===== src/rtl/joybus_poll_sched_if.sv =====
// JOYBUS transceiver handshake bundle between the poll scheduler (master)
// and the TX/RX pair (slave). The scheduler owns tx_start, tx_cmd and rx_start.
interface joybus_poll_sched_if;
    logic        tx_start;
    logic [7:0]  tx_cmd;
    logic        tx_done;
    logic        rx_start;
    logic        rx_done;
    logic [7:0]  rx_status;
    logic [31:0] rx_data;

    modport master (
        output tx_start, tx_cmd, rx_start,
        input  tx_done, rx_done, rx_status, rx_data
    );

    modport slave (
        input  tx_start, tx_cmd, rx_start,
        output tx_done, rx_done, rx_status, rx_data
    );
endinterface


===== src/rtl/joybus_poll_sched.sv =====
// JOYBUS poll scheduler: issues one poll transaction per POLL_PERIOD cycles
// (or on poll_now), hands the line from TX to RX, waits for rx_done or a
// timeout, latches the 40-bit response and reports ok/timeout to the host.
// Optional build macro: POLL_RETRY_EN -- the first timeout of a transaction
// silently restarts it; only a second consecutive timeout is reported.
// Pulse timing: tx_start/rx_start/busy decode the state directly, so
// rx_start lands in the tx_done cycle. poll_ok and poll_timeout are
// registered: they appear one cycle after rx_done, or one cycle after the
// RX_TIMEOUT-th RX_WAIT cycle (count == RX_TIMEOUT-1).
module joybus_poll_sched #(
    parameter int         POLL_PERIOD = 416667,
    parameter int         RX_TIMEOUT  = 5000,
    parameter logic [7:0] POLL_CMD    = 8'h01
) (
    input  logic                clk,
    input  logic                rst_n,
    joybus_poll_sched_if.master bus,
    input  logic                enable,
    input  logic                poll_now,
    output logic [7:0]          cntlr_status,
    output logic [31:0]         cntlr_data,
    output logic                poll_ok,
    output logic                poll_timeout,
    output logic [7:0]          err_cnt,
    output logic                busy
);

    localparam int PW = (POLL_PERIOD > 1) ? $clog2(POLL_PERIOD) : 1;
    localparam int TW = (RX_TIMEOUT > 0) ? $clog2(RX_TIMEOUT + 1) : 1;
    localparam logic [PW-1:0] PERIOD_LAST  = PW'(POLL_PERIOD - 1);
    localparam logic [TW-1:0] TIMEOUT_LAST = TW'(RX_TIMEOUT - 1);

    localparam logic [2:0] IDLE    = 3'd0;
    localparam logic [2:0] START   = 3'd1;
    localparam logic [2:0] TX_WAIT = 3'd2;
    localparam logic [2:0] RX_WAIT = 3'd3;
    localparam logic [2:0] HOLD    = 3'd4;

    logic [2:0]    state_reg;
    logic [2:0]    state_next;
    logic [PW-1:0] period_cnt_reg;
    logic [TW-1:0] timeout_cnt_reg;
    logic          rx_ok;
    logic          timeout_hit;
    logic          timeout_report;

`ifdef POLL_RETRY_EN
    logic retry_reg;
    logic retry_now;
    assign retry_now      = timeout_hit & ~retry_reg;
    assign timeout_report = timeout_hit &  retry_reg;
`else
    assign timeout_report = timeout_hit;
`endif

    assign bus.tx_start = (state_reg == START);
    assign bus.tx_cmd   = POLL_CMD;
    assign bus.rx_start = (state_reg == TX_WAIT) && bus.tx_done;
    assign busy         = (state_reg == TX_WAIT) || (state_reg == RX_WAIT);

    // Next-state decode; rx_done is checked before the timeout so it wins a tie
    always_comb begin
        state_next  = state_reg;
        rx_ok       = 1'b0;
        timeout_hit = 1'b0;
        case (state_reg)
            IDLE: begin
                if (enable || poll_now)
                    state_next = START;
            end
            START: begin
                state_next = TX_WAIT;
            end
            TX_WAIT: begin
                if (bus.tx_done)
                    state_next = RX_WAIT;
            end
            RX_WAIT: begin
                if (bus.rx_done) begin
                    rx_ok      = 1'b1;
                    state_next = HOLD;
                end else if (timeout_cnt_reg == TIMEOUT_LAST) begin
                    timeout_hit = 1'b1;
`ifdef POLL_RETRY_EN
                    state_next  = retry_reg ? HOLD : START;
`else
                    state_next  = HOLD;
`endif
                end
            end
            HOLD: begin
                // poll_now re-bases the period; a saturated counter means
                // the transaction overran, so the next poll starts at once
                if (poll_now)
                    state_next = START;
                else if (!enable)
                    state_next = IDLE;
                else if (period_cnt_reg == PERIOD_LAST)
                    state_next = START;
            end
            default: begin
                state_next = IDLE;
            end
        endcase
    end

    // State register
    always_ff @(posedge clk or negedge rst_n) begin
        if (!rst_n)
            state_reg <= IDLE;
        else
            state_reg <= state_next;
    end

    // Period counter: zero in the START cycle, saturates at POLL_PERIOD-1
    always_ff @(posedge clk or negedge rst_n) begin
        if (!rst_n)
            period_cnt_reg <= '0;
        else if (state_next == START)
            period_cnt_reg <= '0;
        else if (period_cnt_reg != PERIOD_LAST)
            period_cnt_reg <= period_cnt_reg + 1'b1;
    end

    // Timeout counter: cleared with rx_start, counts RX_WAIT cycles
    always_ff @(posedge clk or negedge rst_n) begin
        if (!rst_n)
            timeout_cnt_reg <= '0;
        else if ((state_reg == TX_WAIT) && bus.tx_done)
            timeout_cnt_reg <= '0;
        else if ((state_reg == RX_WAIT) && (timeout_cnt_reg != TIMEOUT_LAST))
            timeout_cnt_reg <= timeout_cnt_reg + 1'b1;
    end

    // Host-side results: latch whole response at once, saturating error count
    always_ff @(posedge clk or negedge rst_n) begin
        if (!rst_n) begin
            poll_ok      <= 1'b0;
            poll_timeout <= 1'b0;
            cntlr_status <= 8'h00;
            cntlr_data   <= 32'h0;
            err_cnt      <= 8'h00;
        end else begin
            poll_ok      <= rx_ok;
            poll_timeout <= timeout_report;
            if (rx_ok) begin
                cntlr_status <= bus.rx_status;
                cntlr_data   <= bus.rx_data;
                err_cnt      <= 8'h00;
            end else if (timeout_report && (err_cnt != 8'hFF)) begin
                err_cnt <= err_cnt + 8'd1;
            end
        end
    end

`ifdef POLL_RETRY_EN
    // Retry flag: set by the silent first timeout, cleared by success or a fresh poll
    always_ff @(posedge clk or negedge rst_n) begin
        if (!rst_n)
            retry_reg <= 1'b0;
        else if (rx_ok)
            retry_reg <= 1'b0;
        else if (retry_now)
            retry_reg <= 1'b1;
        else if (((state_reg == IDLE) || (state_reg == HOLD)) && (state_next == START))
            retry_reg <= 1'b0;
    end
`endif

endmodule

===== src/flat_wrapper.sv =====
// flat-port wrapper written by rule: the top's interface ports become plain ports
module joybus_poll_sched_flat 
#(
    parameter int         POLL_PERIOD = 416667,
    parameter int         RX_TIMEOUT  = 5000,
    parameter logic [7:0] POLL_CMD    = 8'h01
)
  (clk, rst_n, enable, poll_now, cntlr_status, cntlr_data, poll_ok, poll_timeout, err_cnt, busy, bus_tx_start, bus_tx_cmd, bus_rx_start, bus_tx_done, bus_rx_done, bus_rx_status, bus_rx_data);
  joybus_poll_sched_if bus_i ();
  input  logic clk;
  input  logic rst_n;
  input  logic enable;
  input  logic poll_now;
  output logic [7:0] cntlr_status;
  output logic [31:0] cntlr_data;
  output logic poll_ok;
  output logic poll_timeout;
  output logic [7:0] err_cnt;
  output logic busy;
  output wire logic [$bits(bus_i.tx_start)-1:0] bus_tx_start;
  output wire logic [$bits(bus_i.tx_cmd)-1:0] bus_tx_cmd;
  output wire logic [$bits(bus_i.rx_start)-1:0] bus_rx_start;
  input wire logic [$bits(bus_i.tx_done)-1:0] bus_tx_done;
  input wire logic [$bits(bus_i.rx_done)-1:0] bus_rx_done;
  input wire logic [$bits(bus_i.rx_status)-1:0] bus_rx_status;
  input wire logic [$bits(bus_i.rx_data)-1:0] bus_rx_data;
  assign bus_tx_start = bus_i.tx_start;
  assign bus_tx_cmd = bus_i.tx_cmd;
  assign bus_rx_start = bus_i.rx_start;
  assign bus_i.tx_done = bus_tx_done;
  assign bus_i.rx_done = bus_rx_done;
  assign bus_i.rx_status = bus_rx_status;
  assign bus_i.rx_data = bus_rx_data;
  joybus_poll_sched #(.POLL_PERIOD(POLL_PERIOD), .RX_TIMEOUT(RX_TIMEOUT), .POLL_CMD(POLL_CMD)) u_core (.clk(clk), .rst_n(rst_n), .bus(bus_i), .enable(enable), .poll_now(poll_now), .cntlr_status(cntlr_status), .cntlr_data(cntlr_data), .poll_ok(poll_ok), .poll_timeout(poll_timeout), .err_cnt(err_cnt), .busy(busy));
endmodule

===== config.mk =====
export PLATFORM = ihp-sg13g2
export DESIGN_NAME = joybus_poll_sched_flat
export DESIGN_NICKNAME = d
export VERILOG_FILES = /design/src/rtl/joybus_poll_sched_if.sv /design/src/rtl/joybus_poll_sched.sv /design/src/flat_wrapper.sv
export SDC_FILE = /design/constraint.sdc
export NUM_CORES = 1
export LEC_CHECK = 0
export ABC_CLOCK_PERIOD_IN_PS = 1500
export BUFFER_PORTS_ARGS = -buffer_cell sg13g2_buf_2
export CAP_MARGIN = 10
export CORE_MARGIN = 20
export CORE_UTILIZATION = 40
export DETAILED_ROUTE_END_ITERATION = 7
export PLACE_DENSITY = 0.73
export SETUP_SLACK_MARGIN = 0.3
export SLEW_MARGIN = 30
export SYNTH_ARGS = -nofsm -noshare
export SYNTH_HDL_FRONTEND = slang
export SYNTH_SLANG_ARGS = --single-unit

===== constraint.sdc =====
create_clock -name clk -period 1.5 [get_ports clk]
set_input_delay 0.15 -clock clk [delete_from_list [all_inputs] [get_ports clk]]
set_output_delay 0.15 -clock clk [all_outputs]
set_load 0.01 [all_outputs]

* Word-level counts from Yosys, hierarchy flattened
Cells that the tools add are included.
Operators by class: add/subtract/negate cells 3, eq/ne operators 10, multiplexer cells 19, reductions and logical operators 9
Operator list (number):
- $mux 19 | 2
- $mux 13 | 2
- $mux 3 | 7
- $add 19x1->19 const B | 1
- $eq 19x19->1 const B | 1
- $ne 19x19->1 const B | 1
- $mux 8 | 2
- $pmux 3 s5 | 1
- $add 13x1->13 const B | 1
- $eq 13x13->1 const B | 1
- $ne 13x13->1 const B | 1
- $add 8x1->8 const B | 1
- $ne 8x8->1 const B | 1
- $eq 3x1->1 const B | 2
- $eq 3x2->1 const B | 2
- $reduce_bool 2->1 | 3
- $mux 1 | 5
- $eq 3x3->1 const B | 1
- $logic_and 1x1->1 | 3
- $logic_not 3->1 | 1
- $logic_or 1x1->1 | 2
Storage, ports and cells: flip-flop bits (word level) 85, bits of input ports 46, output and inout bits 61, word-level logic and storage cells 49

* Logic depth before layout (Yosys ltp)
Gate-level depths: netlist of the first run.
depth after elaboration 7, depth in mapped cells 7, depth with buffers taken out 5

* Worst setup path after synthesis of the first run
Ideal clock, no wire load.
path kind reg2reg, start register u_core.timeout_cnt_reg[7], end register u_core.err_cnt[6], setup time 0.122 ns, data arrival time 1.028 ns, data required time 1.378 ns, slack 0.350 ns, stages on the path, launching flop included 7, path buffers 1, clock period less this slack 1.150 ns, cell sequence dfrbpq_1 > nand3_1 > nor4_1 > nand4_1 > buf_2 > nor3_1 > mux2_1
Between the ends: longest elaborated chain between the ends 6
Ends and longest elaborated chain:
- from (decl) | line joybus_poll_sched.sv:42 | logic [TW-1:0] timeout_cnt_reg;
- from (signal assigned) | line joybus_poll_sched.sv:132 | timeout_cnt_reg <= timeout_cnt_reg + 1'b1;
- $eq 13x13->1 | line joybus_poll_sched.sv:82 | end else if (timeout_cnt_reg == TIMEOUT_LAST) begin
- $mux 1 | line joybus_poll_sched.sv:82
- $mux 1 | line joybus_poll_sched.sv:79 | if (bus.rx_done) begin
- $mux 1 | line joybus_poll_sched.sv:66 | case (state_reg)
- $logic_and 1x1->1 | line joybus_poll_sched.sv:150 | end else if (timeout_report && (err_cnt != 8'hFF)) begin
- $reduce_bool 2->1 (no line)
- to (signal assigned) | line joybus_poll_sched.sv:151 | err_cnt <= err_cnt + 8'd1;
- to (decl) | line joybus_poll_sched.sv:24 | output logic [7:0] err_cnt,
No other way between the ends. A chain may end at the register's enable or synchronous reset.

* Worst setup path in the final report of the first run
start register u_core.timeout_cnt_reg[3], end register u_core.timeout_cnt_reg[12]
Between the ends: longest elaborated chain between the ends 3, elaborated cells on any way between the ends 6, classes of those cells add/sub: 1; eq/ne: 1; mux: 2; reduce/logical: 2
Ends and longest elaborated chain:
- $add 13x1->13 / $ne 13x13->1 (equally long branches) | line joybus_poll_sched.sv:132, joybus_poll_sched.sv:131
- $mux 13 / $logic_and 1x1->1 (equally long branches) | line joybus_poll_sched.sv:131 | else if ((state_reg == RX_WAIT) && (timeout_cnt_reg != TIMEOUT_LAST))
- $mux 13 / $reduce_bool 2->1 (equally long branches)
Several ways; a longest one is shown, not always the timed one. The select of a mux whose other input is x is not followed.

==> results.yml, run 1 <==
placed_design:
  hpwl_um: 9894
  gp_congestion: 0.4850
  portBuffers: 98
routing:
  routed-wl-metal4_um: 322
  drt_pass1_iterations: 4
  post_drt_wl_per_cell_um: 26.49
  wl_metal2_um: 7792
  top_layer_used: "Metal4"
  drc_errors: 0
  routed_via_density: 5.667
  routed_wl_um: 14460
  drt_iter0_markers: 133
  num_vias: 3094
  antenna_left: 0
  routed-wl-metal3_um: 6349
setup_path:
  end_kind: "flop"
  worstPathArrival_ns: 1.41
  cp.required_ns: 1.71
  worstSetupPathType: "flop to flop"
  path_max_fanout: 6
  worst_setup_path_start_kind: "flop"
  r2r_start: "u_core.timeout_cnt_reg[3]$_DFFE_PN0P_"
  startpoint: "u_core.timeout_cnt_reg[3]$_DFFE_PN0P_"
cells_and_area:
  nFillCells: 885
  largest_reg_flops: 32
  drive_above_1_share_pct: 29.30
  area_delta_synth_final_pct: 34.65
  postLayoutCoreUtil_pct: 55.31
  num_antenna_cells: 0
  fin_nets: 583
clock_tree:
  clock_sinks: 85
  ctsRootBufferMaster: "buf_4"
  cts_max_path_buffers: 2
  cts_tree: "built"
  clock_latency_ns: 0.33
  numCtsBuffers: 17
  cts-htree-levels: 4
  clk_pin_slew_ns: 0.03
yosys:
  avgSynthCellArea_sq_um: 20.67
  netlist.area_leader.share_pct: 59.97
  syn-instance-count: 336
  yosys-top-cells-area: "dfrbpq_1 (60%), mux2_1 (11%), nor2_1 (4.3%)"
  synth_warnings: 1
  synth_compound_area_share_pct: 2.404
  ys_seq_elements: 85
  synthSimpleGateAreaFrac_pct: 15.99
  synth_seq_area_share_pct: 59.97
  synthMuxAreaShare_pct: 11.50
  netlist.top_cell.by_area: "dfrbpq_1"
  synth_xor_area_share_pct: 6.271
  synth_area_sq_um: 6944
  synth_comb_area_leader: "simple AND/OR/NAND/NOR gates"
  synth.distinct_cells: 31
sta:
  final.setup.tns_ns: 0
  fmax_ghz: 0.8330
  holdWs_ns: 0.02088
  grt_setup_unrepaired: "yes"
  fin_skew_ns: 0.004188
  period_needed_ns: 1.201
  relSlewSlack_pct: 90.52
  worstMarginPinSlew_ns: 0.2378
  finalSetupViolations: 0
  slew_violations: 0
  hold_viol_final: 0
  drv_fanout: 1
  final.period_utilization_pct: 80.03
global_routing:
  grt_overflow_total: 0
  grt_pass1_vias: 3100
  grt_pass1_wl_um: 20610
  antenna_found_initial: 0
  grt_max_degree: 17
  grtUsageTotal_pct: 6.244
pwr:
  irDropWorstVdd_mv: 7.652
  p_int_mw: 5.804
  p_per_area_nw_per_um2: 796.1
  p_leak_nw: 541.2
  p_clk_share_pct: 19.0
  power.switching_mw: 1.639
  switching_share_pct: 22.02
  combinationalPowerShare_pct: 23.1
  seqPwrFrac_pct: 57.9
min_path:
  holdCritStartpoint: "bus_rx_status[5]"
  hp-class: "input pin to flop"
job:
  maxCapViolations: 0
status:
  violations: "max-fanout violations"
  status: "complete, but fails checks"
floorplan:
  rows: 34
  die_w_um: 171.8
  n_tap_cell: 0
  die_h_um: 171.8
  die_area_sq_um: 29500
  core_sq_um: 16900
  start_util_pct: 41.08
  ios: 107
==> cell type report <==
cell class | count | area (sq um) | share of cell area, %
sequential | 85 | 4188 | 44.79
tie | 8 | 58.06 | 0.6210
clock buffer | 17 | 391.9 | 4.192
clock inverter | 11 | 59.88 | 0.6404
timing repair buffer | 195 | 1998 | 21.37
inverter | 15 | 81.65 | 0.8733
multi-input combinational | 215 | 2573 | 27.52
==> power groups by stage <==
stage	combinational, mW	sequential (mW)	clock, mW
finish	1.72	4.31	1.42
global route	1.88	4.37	1.53
CTS	1.62	4.28	1.45
detailed placement	1.53	4.31	0
global placement	1.53	4.28	0
floorplan	0.751	4.37	0
==> worst paths after layout <==
check                      slack [ns]                                     end  cells past startpoint
max                              0.30  u_core.timeout_cnt_reg[12]$_DFFE_PN0P_                      7
min in group asynchronous        0.05   u_core.timeout_cnt_reg[1]$_DFFE_PN0P_                      1
max in group asynchronous        0.99      u_core.cntlr_status[0]$_DFFE_PN0P_                      3
max reg2reg                      0.30  u_core.timeout_cnt_reg[12]$_DFFE_PN0P_                      7
min reg2reg                      0.32        u_core.cntlr_data[7]$_DFFE_PN0P_                      1
min                              0.02      u_core.cntlr_status[5]$_DFFE_PN0P_                      2
==> repair_timing <==
action | 4_1_cts | 5_1_grt
setup endpoints to repair | 61 | 61
resized for setup | 7 | 27
pin swaps | 4 | 16
cloned | 0 | 0
hold buffers | 19 | 15
setup buffers | 5 | 28
endpoints found under the hold margin | 19 | 15
==> metrics by stage <==
step | power (mW) | std cells | setup slack, ns | area [sq um]
final | 7.443 | 546 | 0.2995 | 9350
after global routing | 7.775 | 546 | 0.1909 | 9350
after CTS | 7.355 | 503 | 0.2287 | 8789
after detailed placement | 5.841 | 451 | 0.1704 | 7943
after global placement | 5.808 | 451 | 0.2164 | 7943
after floorplan | 5.123 | 342 | 0.3504 | 6987
==> synthesized netlist by cell type <==
cell	n
nor4_2	1
a21o_1	1
or4_1	1
buf_2	6
and4_1	3
nand3_1	17
nand2b_1	2
or3_1	5
dfrbpq_1	85
tielo	1
and3_1	5
nor4_1	4
tiehi	1
nand4_1	8
and2_1	3
nand3b_1	2
buf_1	11
nor2b_1	2
or2_1	1
nor2_1	41
nor3_1	9
o21ai_1	7
inv_1	15
a21oi_1	10
buf_8	1
buf_4	1
or2_2	1
xor2_1	14
nand2_1	18
xnor2_1	16
mux2_1	44
==> kinds of logic after synthesis <==
family	count (synthesis)
AOI/OAI and AO/OA	18
muxes	44
other	2
and+or+nand+nor	123
xor gates and xnor gates	30
buffers and inverters	34
DFF	85
==> worst max-delay path, cell delays in order, from the launching register on <==
cell      delay [ns]
dfrbpq_1        0.21
nand4_1         0.13
buf_2           0.12
nor4_2          0.13
buf_2           0.14
nand4_1         0.17
xnor2_1         0.13
nor2_1          0.05
==> layer usage <==
metal | vias to the layer above | track usage (%)
Metal1 | 1609 | -
Metal5 | - | 0
Metal2 | 1423 | 15.45
Metal4 | 0 | 0.06255
Metal3 | 62 | 10.07
==> layout by cell type (no fill, tap or decap), types with 16 or more instances in the layout <==
cell / count
nor2_1: 41
dlygate4sd3_1: 34
buf_8: 17
nand3_1: 17
dfrbpq_1: 72
inv_1: 26
buf_2: 110
mux2_1: 44
buf_1: 42
xnor2_1: 16
nand2_1: 18
Note: power is estimated with default switching activity, not from simulation.
==> inputs of run 2 (changes only) <==
--- a/config.mk
+++ b/config.mk
@@ -5,13 +5,13 @@
 export SDC_FILE = /design/constraint.sdc
 export NUM_CORES = 1
 export LEC_CHECK = 0
-export ABC_CLOCK_PERIOD_IN_PS = 1500
+export ABC_CLOCK_PERIOD_IN_PS = 1100
 export BUFFER_PORTS_ARGS = -buffer_cell sg13g2_buf_2
 export CAP_MARGIN = 10
 export CORE_MARGIN = 20
 export CORE_UTILIZATION = 40
 export DETAILED_ROUTE_END_ITERATION = 7
-export PLACE_DENSITY = 0.73
+export PLACE_DENSITY = 0.75
 export SETUP_SLACK_MARGIN = 0.3
 export SLEW_MARGIN = 30
 export SYNTH_ARGS = -nofsm -noshare
==> constraint.sdc (replaced) <==
create_clock -name clk -period 1.1 [get_ports clk]
set_input_delay 0.11 -clock clk [delete_from_list [all_inputs] [get_ports clk]]
set_output_delay 0.11 -clock clk [all_outputs]
set_load 0.01 [all_outputs]
==> run 2 against run 1 <==
  * The run ends with max-fanout violations, negative setup slack unresolved
  * Fmax is 6.8% higher
  * Core utilization rose by 8.0 points
  * Total power up 50%
  * Wire length grew 13%
  * Clock power up 40%
  * Critical path depth is 1 lower
  * Worst hold slack better by 0.031 ns
  * Cell area up 14%
  * Critical path type unchanged
  * Highest routed layer unchanged
==> results.yml, run 2 (synthesized netlist as in run 1, its figures left out) <==
setup_path:
  worst_setup_path_start_kind: "flop"
  worstPathArrival_ns: 1.33
  cp.required_ns: 1.31
  path_max_fanout: 5
  startpoint: "u_core.state_reg[2]$_DFF_PN0_"
  end_kind: "flop"
  worstSetupPathType: "flop to flop"
  r2r_start: "u_core.state_reg[2]$_DFF_PN0_"
routing:
  post_drt_wl_per_cell_um: 27.04
  drt_iter0_markers: 196
  routed_via_density: 5.508
  routed-wl-metal4_um: 421
  drc_errors: 0
  routed-wl-metal3_um: 6585
  routed_wl_um: 16380
  drt_pass1_iterations: 4
  num_vias: 3338
  wl_metal2_um: 9377
  antenna_left: 0
sta:
  worstMarginPinSlew_ns: 0.2209
  hold_viol_final: 0
  fmax_ghz: 0.8893
  fin_skew_ns: 0.005439
  holdWs_ns: 0.05148
  drv_fanout: 1
  final.period_utilization_pct: 102.2
  grt_setup_unrepaired: "yes"
  relSlewSlack_pct: 91.19
  setup_slack_ns: -0.02444
  slew_violations: 0
  finalSetupViolations: 14
  final.setup.tns_ns: -0.1599
  period_needed_ns: 1.124
cells_and_area:
  regArea_sq_um: 4224
  fin_nets: 639
  stdcell_area_sq_um: 10700
  final_common_cell: "buf_2"
  multi_input_area_sq_um: 2767
  drive_above_1_share_pct: 41.42
  final_cell_mix: "buf_2 (117), buf_1 (68), dfrbpq_1 (52)"
  area_delta_synth_final_pct: 54.06
  num_antenna_cells: 0
  nFillCells: 749
  largest_reg_flops: 32
  postLayoutCoreUtil_pct: 63.29
floorplan:
  die_h_um: 171.8
  n_tap_cell: 0
  start_util_pct: 41.08
  rows: 34
  ios: 107
  die_w_um: 171.8
  core_sq_um: 16900
  die_area_sq_um: 29500
clock_tree:
  cts_tree: "built"
  clock_sinks: 85
  clk_pin_slew_ns: 0.04
  clock_latency_ns: 0.33
  numCtsBuffers: 17
  ctsRootBufferMaster: "buf_4"
  cts-htree-levels: 4
  cts_max_path_buffers: 2
global_routing:
  grtUsageTotal_pct: 7.274
  grt_pass1_vias: 3503
  grt_pass1_wl_um: 23910
  grt_max_degree: 17
  antenna_found_initial: 0
  grt_overflow_total: 0
status:
  status: "complete, but fails checks"
  violations: "max-fanout violations, negative setup slack"
min_path:
  holdCritStartpoint: "bus_rx_done"
  hp-class: "input pin to flop"
placed_design:
  dp_worst_setup_slack_ns: -0.04601
  hpwl_um: 10540
  place_area_sq_um: 8490
  gp_congestion: 0.5721
  portBuffers: 98
pwr:
  p_leak_nw: 496.9
  irDropWorstVdd_mv: 28.65
  p_per_area_nw_per_um2: 1045
job:
  maxCapViolations: 0
## run 2: changes by cell type in the layout (fill, tap and decap cells not counted), moves of 7 or more
cell / previous run / this run
buf_1: 42 / 68
nor2_1: 41 / 18
nor2_2: 0 / 23
dfrbpq_1: 72 / 52
dfrbpq_2: 13 / 33
buf_8: 17 / 34
buf_16: 0 / 9
nand2_1: 18 / 10
nand2_2: 0 / 8
a21oi_1: 9 / 2
a21oi_2: 1 / 8
buf_2: 110 / 117
dlygate4sd3_1: 34 / 41
## run 2: final cells by class
type | count | share of cell area [%]
sequential | 85 | 39.48
timing repair buffer | 251 | 28.58
multi-input combinational | 215 | 25.86
clock buffer | 21 | 3.935
inverter | 15 | 1.035
clock inverter | 11 | 0.5597
tie | 8 | 0.5427
## run 2: per-layer routing
layer | track usage (%) | up-vias | part of all wire, %
Metal2 | 19.52 | 1548 | 57
Metal1 | - | 1727 | -
Metal4 | 0.09382 | 0 | 2.6
Metal5 | 0 | - | 0
Metal3 | 10.55 | 63 | 40
## run 2: worst paths after layout
| kind | to | slack (ns) | cells after the start |
|---|---|---|---|
| setup / recovery | u_core.timeout_cnt_reg[9]$_DFFE_PN0P_ | -0.02 | 6 |
| setup reg to reg | u_core.timeout_cnt_reg[9]$_DFFE_PN0P_ | -0.02 | 6 |
| min in group asynchronous | u_core.cntlr_data[16]$_DFFE_PN0P_ | 0.13 | 2 |
| hold / removal | u_core.state_reg[1]$_DFF_PN0_ | 0.05 | 4 |
| max in group asynchronous | u_core.cntlr_data[18]$_DFFE_PN0P_ | 0.59 | 4 |
| hold reg to reg | u_core.cntlr_data[8]$_DFFE_PN0P_ | 0.32 | 1 |
## run 2: worst max-delay path, cell delays in order (launching register included)
cell and delay (ns):
dfrbpq_2 0.20, nand3b_1 0.17, nor4_2 0.20, buf_2 0.16, nand3_1 0.09, xor2_1 0.11
nor2_1 0.07
## run 2: power breakdown
part	switching [mW]	total, mW	internal (mW)
Combinational	1.30	3.29	1.99
Sequential	0.388	5.89	5.51
Clock	0.827	1.99	1.17
## run 2: what timing repair did
action                     in CTS  in global routing
hold buffers                   41                  0
setup buffers                  26                 12
resized for setup              72                 42
gates cloned                    0                  0
setup endpoints to repair      91                 98
hold endpoints to repair       41                  0
pin swaps                      38                 21
## run 2: through the flow
step                instances  total power, mW
CTS                       594            10.82
global route              606            11.62
detailed placement        495            8.244
floorplan                 342            7.277
global placement          494            8.163
finish                    606            11.18
==> inputs of run 3 (changes only) <==
--- a/config.mk
+++ b/config.mk
@@ -12,6 +12,7 @@
 export CORE_UTILIZATION = 40
 export DETAILED_ROUTE_END_ITERATION = 7
 export PLACE_DENSITY = 0.75
+export REMOVE_ABC_BUFFERS = 1
 export SETUP_SLACK_MARGIN = 0.3
 export SLEW_MARGIN = 30
 export SYNTH_ARGS = -nofsm -noshare
==> run 3 against run 2 <==
  * The flow still finishes with violations (max-fanout violations, negative setup slack)
  * First-iteration DRC count shrank 26%
  * Register-to-register slack lost 0.06 ns
  * Largest cell class unchanged
  * Non-clock buffer count grew 7
  * Worst hold slack lost 0.025 ns
  * Clock power shrank 2%
  * Clock skew shrank 0.00075 ns
==> results.yml, run 3 (synthesized netlist as in run 1, its figures left out) <==
min_path:
  hp-class: "input pin to flop"
setup_path:
  rrSetupSlack_ns: -0.09
  worst_setup_path_start_kind: "flop"
  worstPathArrival_ns: 1.40
  path_max_fanout: 2
  end_kind: "flop"
  startpoint: "u_core.timeout_cnt_reg[9]$_DFFE_PN0P_"
  worst_r2r_endpoint: "u_core.err_cnt[6]$_DFFE_PN0P_"
  r2r_start: "u_core.timeout_cnt_reg[9]$_DFFE_PN0P_"
  worstSetupPathType: "flop to flop"
  reg2reg_depth: 6
  crit_path_end: "u_core.err_cnt[6]$_DFFE_PN0P_"
  cp.required_ns: 1.31
routing:
  post_drt_wl_per_cell_um: 27.76
  antenna_left: 0
  routed_via_density: 5.647
  drt_pass1_iterations: 4
  routed_wl_um: 16900
  drt_iter0_markers: 146
  num_vias: 3439
  wl_metal2_um: 9219
  drc_errors: 0
  routed-wl-metal3_um: 7007
  routed-wl-metal4_um: 667
sta:
  period_needed_ns: 1.185
  fmax_ghz: 0.8436
  hold_viol_final: 0
  setup_slack_ns: -0.08535
  fin_skew_ns: 0.004694
  slew_violations: 0
  grt_setup_unrepaired: "yes"
  finalSetupViolations: 22
  holdWs_ns: 0.02688
  relSlewSlack_pct: 90.63
  drv_fanout: 1
  final.period_utilization_pct: 107.8
  worstMarginPinSlew_ns: 0.2349
pwr:
  p_total_mw: 10.98
  p_per_area_nw_per_um2: 1037
  p_leak_nw: 505.9
  irDropWorstVdd_mv: 9.538
floorplan:
  die_area_sq_um: 29500
  die_w_um: 171.8
  core_sq_um: 16900
  n_tap_cell: 0
  ios: 107
  start_util_pct: 41.08
  rows: 34
  die_h_um: 171.8
placed_design:
  gp_congestion: 0.4940
  portBuffers: 98
  hpwl_um: 10540
cells_and_area:
  final_cell_mix: "buf_2 (120), buf_1 (73), dfrbpq_1 (64)"
  nFillCells: 735
  final_common_cell: "buf_2"
  area_delta_synth_final_pct: 52.52
  num_antenna_cells: 0
  largest_reg_flops: 32
  drive_above_1_share_pct: 38.59
  fin_nets: 646
global_routing:
  grt_pass1_wl_um: 24850
  grt_overflow_total: 0
  grt_pass1_vias: 3501
  antenna_found_initial: 0
  grtUsageTotal_pct: 7.564
  grt_max_degree: 17
clock_tree:
  clk_pin_slew_ns: 0.03
  clock_sinks: 85
  ctsRootBufferMaster: "buf_4"
  clock_latency_ns: 0.33
  cts_max_path_buffers: 2
  numCtsBuffers: 17
  cts-htree-levels: 4
  cts_tree: "built"
status:
  status: "complete, but fails checks"
  violations: "max-fanout violations, negative setup slack"
job:
  maxCapViolations: 0
-- run 3: cell count changes in the layout (fill, tap and decap cells not counted), moves of 4 or more --
cell	previous run	this run
dfrbpq_1	52	64
a21oi_1	2	6
a21oi_2	8	4
buf_1	68	73
buf_8	34	29
dfrbpq_2	33	21
-- run 3: what timing repair did --
action	in CTS	in global routing
pin swaps	44	39
setup buffers	28	18
resized for setup	89	45
setup endpoints to repair	90	96
gates cloned	0	0
hold buffers	41	0
hold endpoints to repair	41	0
-- run 3: layout make-up --
class / instances / area, sq um / share of cell area, %
clock buffer: 17 / 391.9 / 3.701
sequential: 85 / 4202 / 39.68
inverter: 15 / 94.35 / 0.8909
multi-input combinational: 215 / 2752 / 25.99
clock inverter: 11 / 59.88 / 0.5654
tie: 8 / 58.06 / 0.5482
timing repair buffer: 258 / 3032 / 28.63
-- run 3: power breakdown --
part           internal (mW)  switching, mW
Clock                   1.13          0.822
Combinational           1.86           1.33
Sequential              5.49          0.346
-- run 3: worst min path at each step --
| stage | end | start | cells after the start | slack (ns) |
|---|---|---|---|---|
| floorplan | u_core.poll_timeout$_DFF_PN0_ | bus_rx_done | 1 | 0.17 |
| finish | u_core.state_reg[1]$_DFF_PN0_ | bus_rx_done | 4 | 0.03 |
| CTS | u_core.state_reg[1]$_DFF_PN0_ | bus_rx_done | 4 | 0.007 |
| global route | u_core.timeout_cnt_reg[3]$_DFFE_PN0P_ | rst_n | 1 | 0.02 |
| global placement | u_core.poll_timeout$_DFF_PN0_ | bus_rx_done | 2 | 0.26 |
| detailed placement | u_core.poll_timeout$_DFF_PN0_ | bus_rx_done | 2 | 0.26 |
-- run 3: worst max-delay path, cell delays in order (launching register included) --
cell      delay [ns]
dfrbpq_1        0.18
nand3_1         0.13
nor4_2          0.20
nand4_1         0.18
buf_1           0.11
nor3_2          0.08
mux2_1          0.18
-- run 3: stage by stage --
stage | setup slack [ns] | cells | area [sq um] | utilization (%) | TNS (ns)
final | -0.08535 | 609 | 10590 | 62.66 | -0.9299
after detailed placement | -0.09109 | 494 | 8326 | 49.26 | -1.706
after global routing | -0.1507 | 609 | 10590 | 62.66 | -3.042
after floorplan | -0.2457 | 323 | 6815 | - | -4.482
after CTS | -0.01938 | 591 | 10200 | 60.32 | -0.08924
after global placement | -0.05647 | 494 | 8326 | 49.26 | -0.7546
-- run 3: per-layer routing --
layer   GRT usage (%)  share of wire (%)
Metal5              0              0.059
Metal4         0.3284                3.9
Metal3          11.07                 41
Metal2          19.94                 55
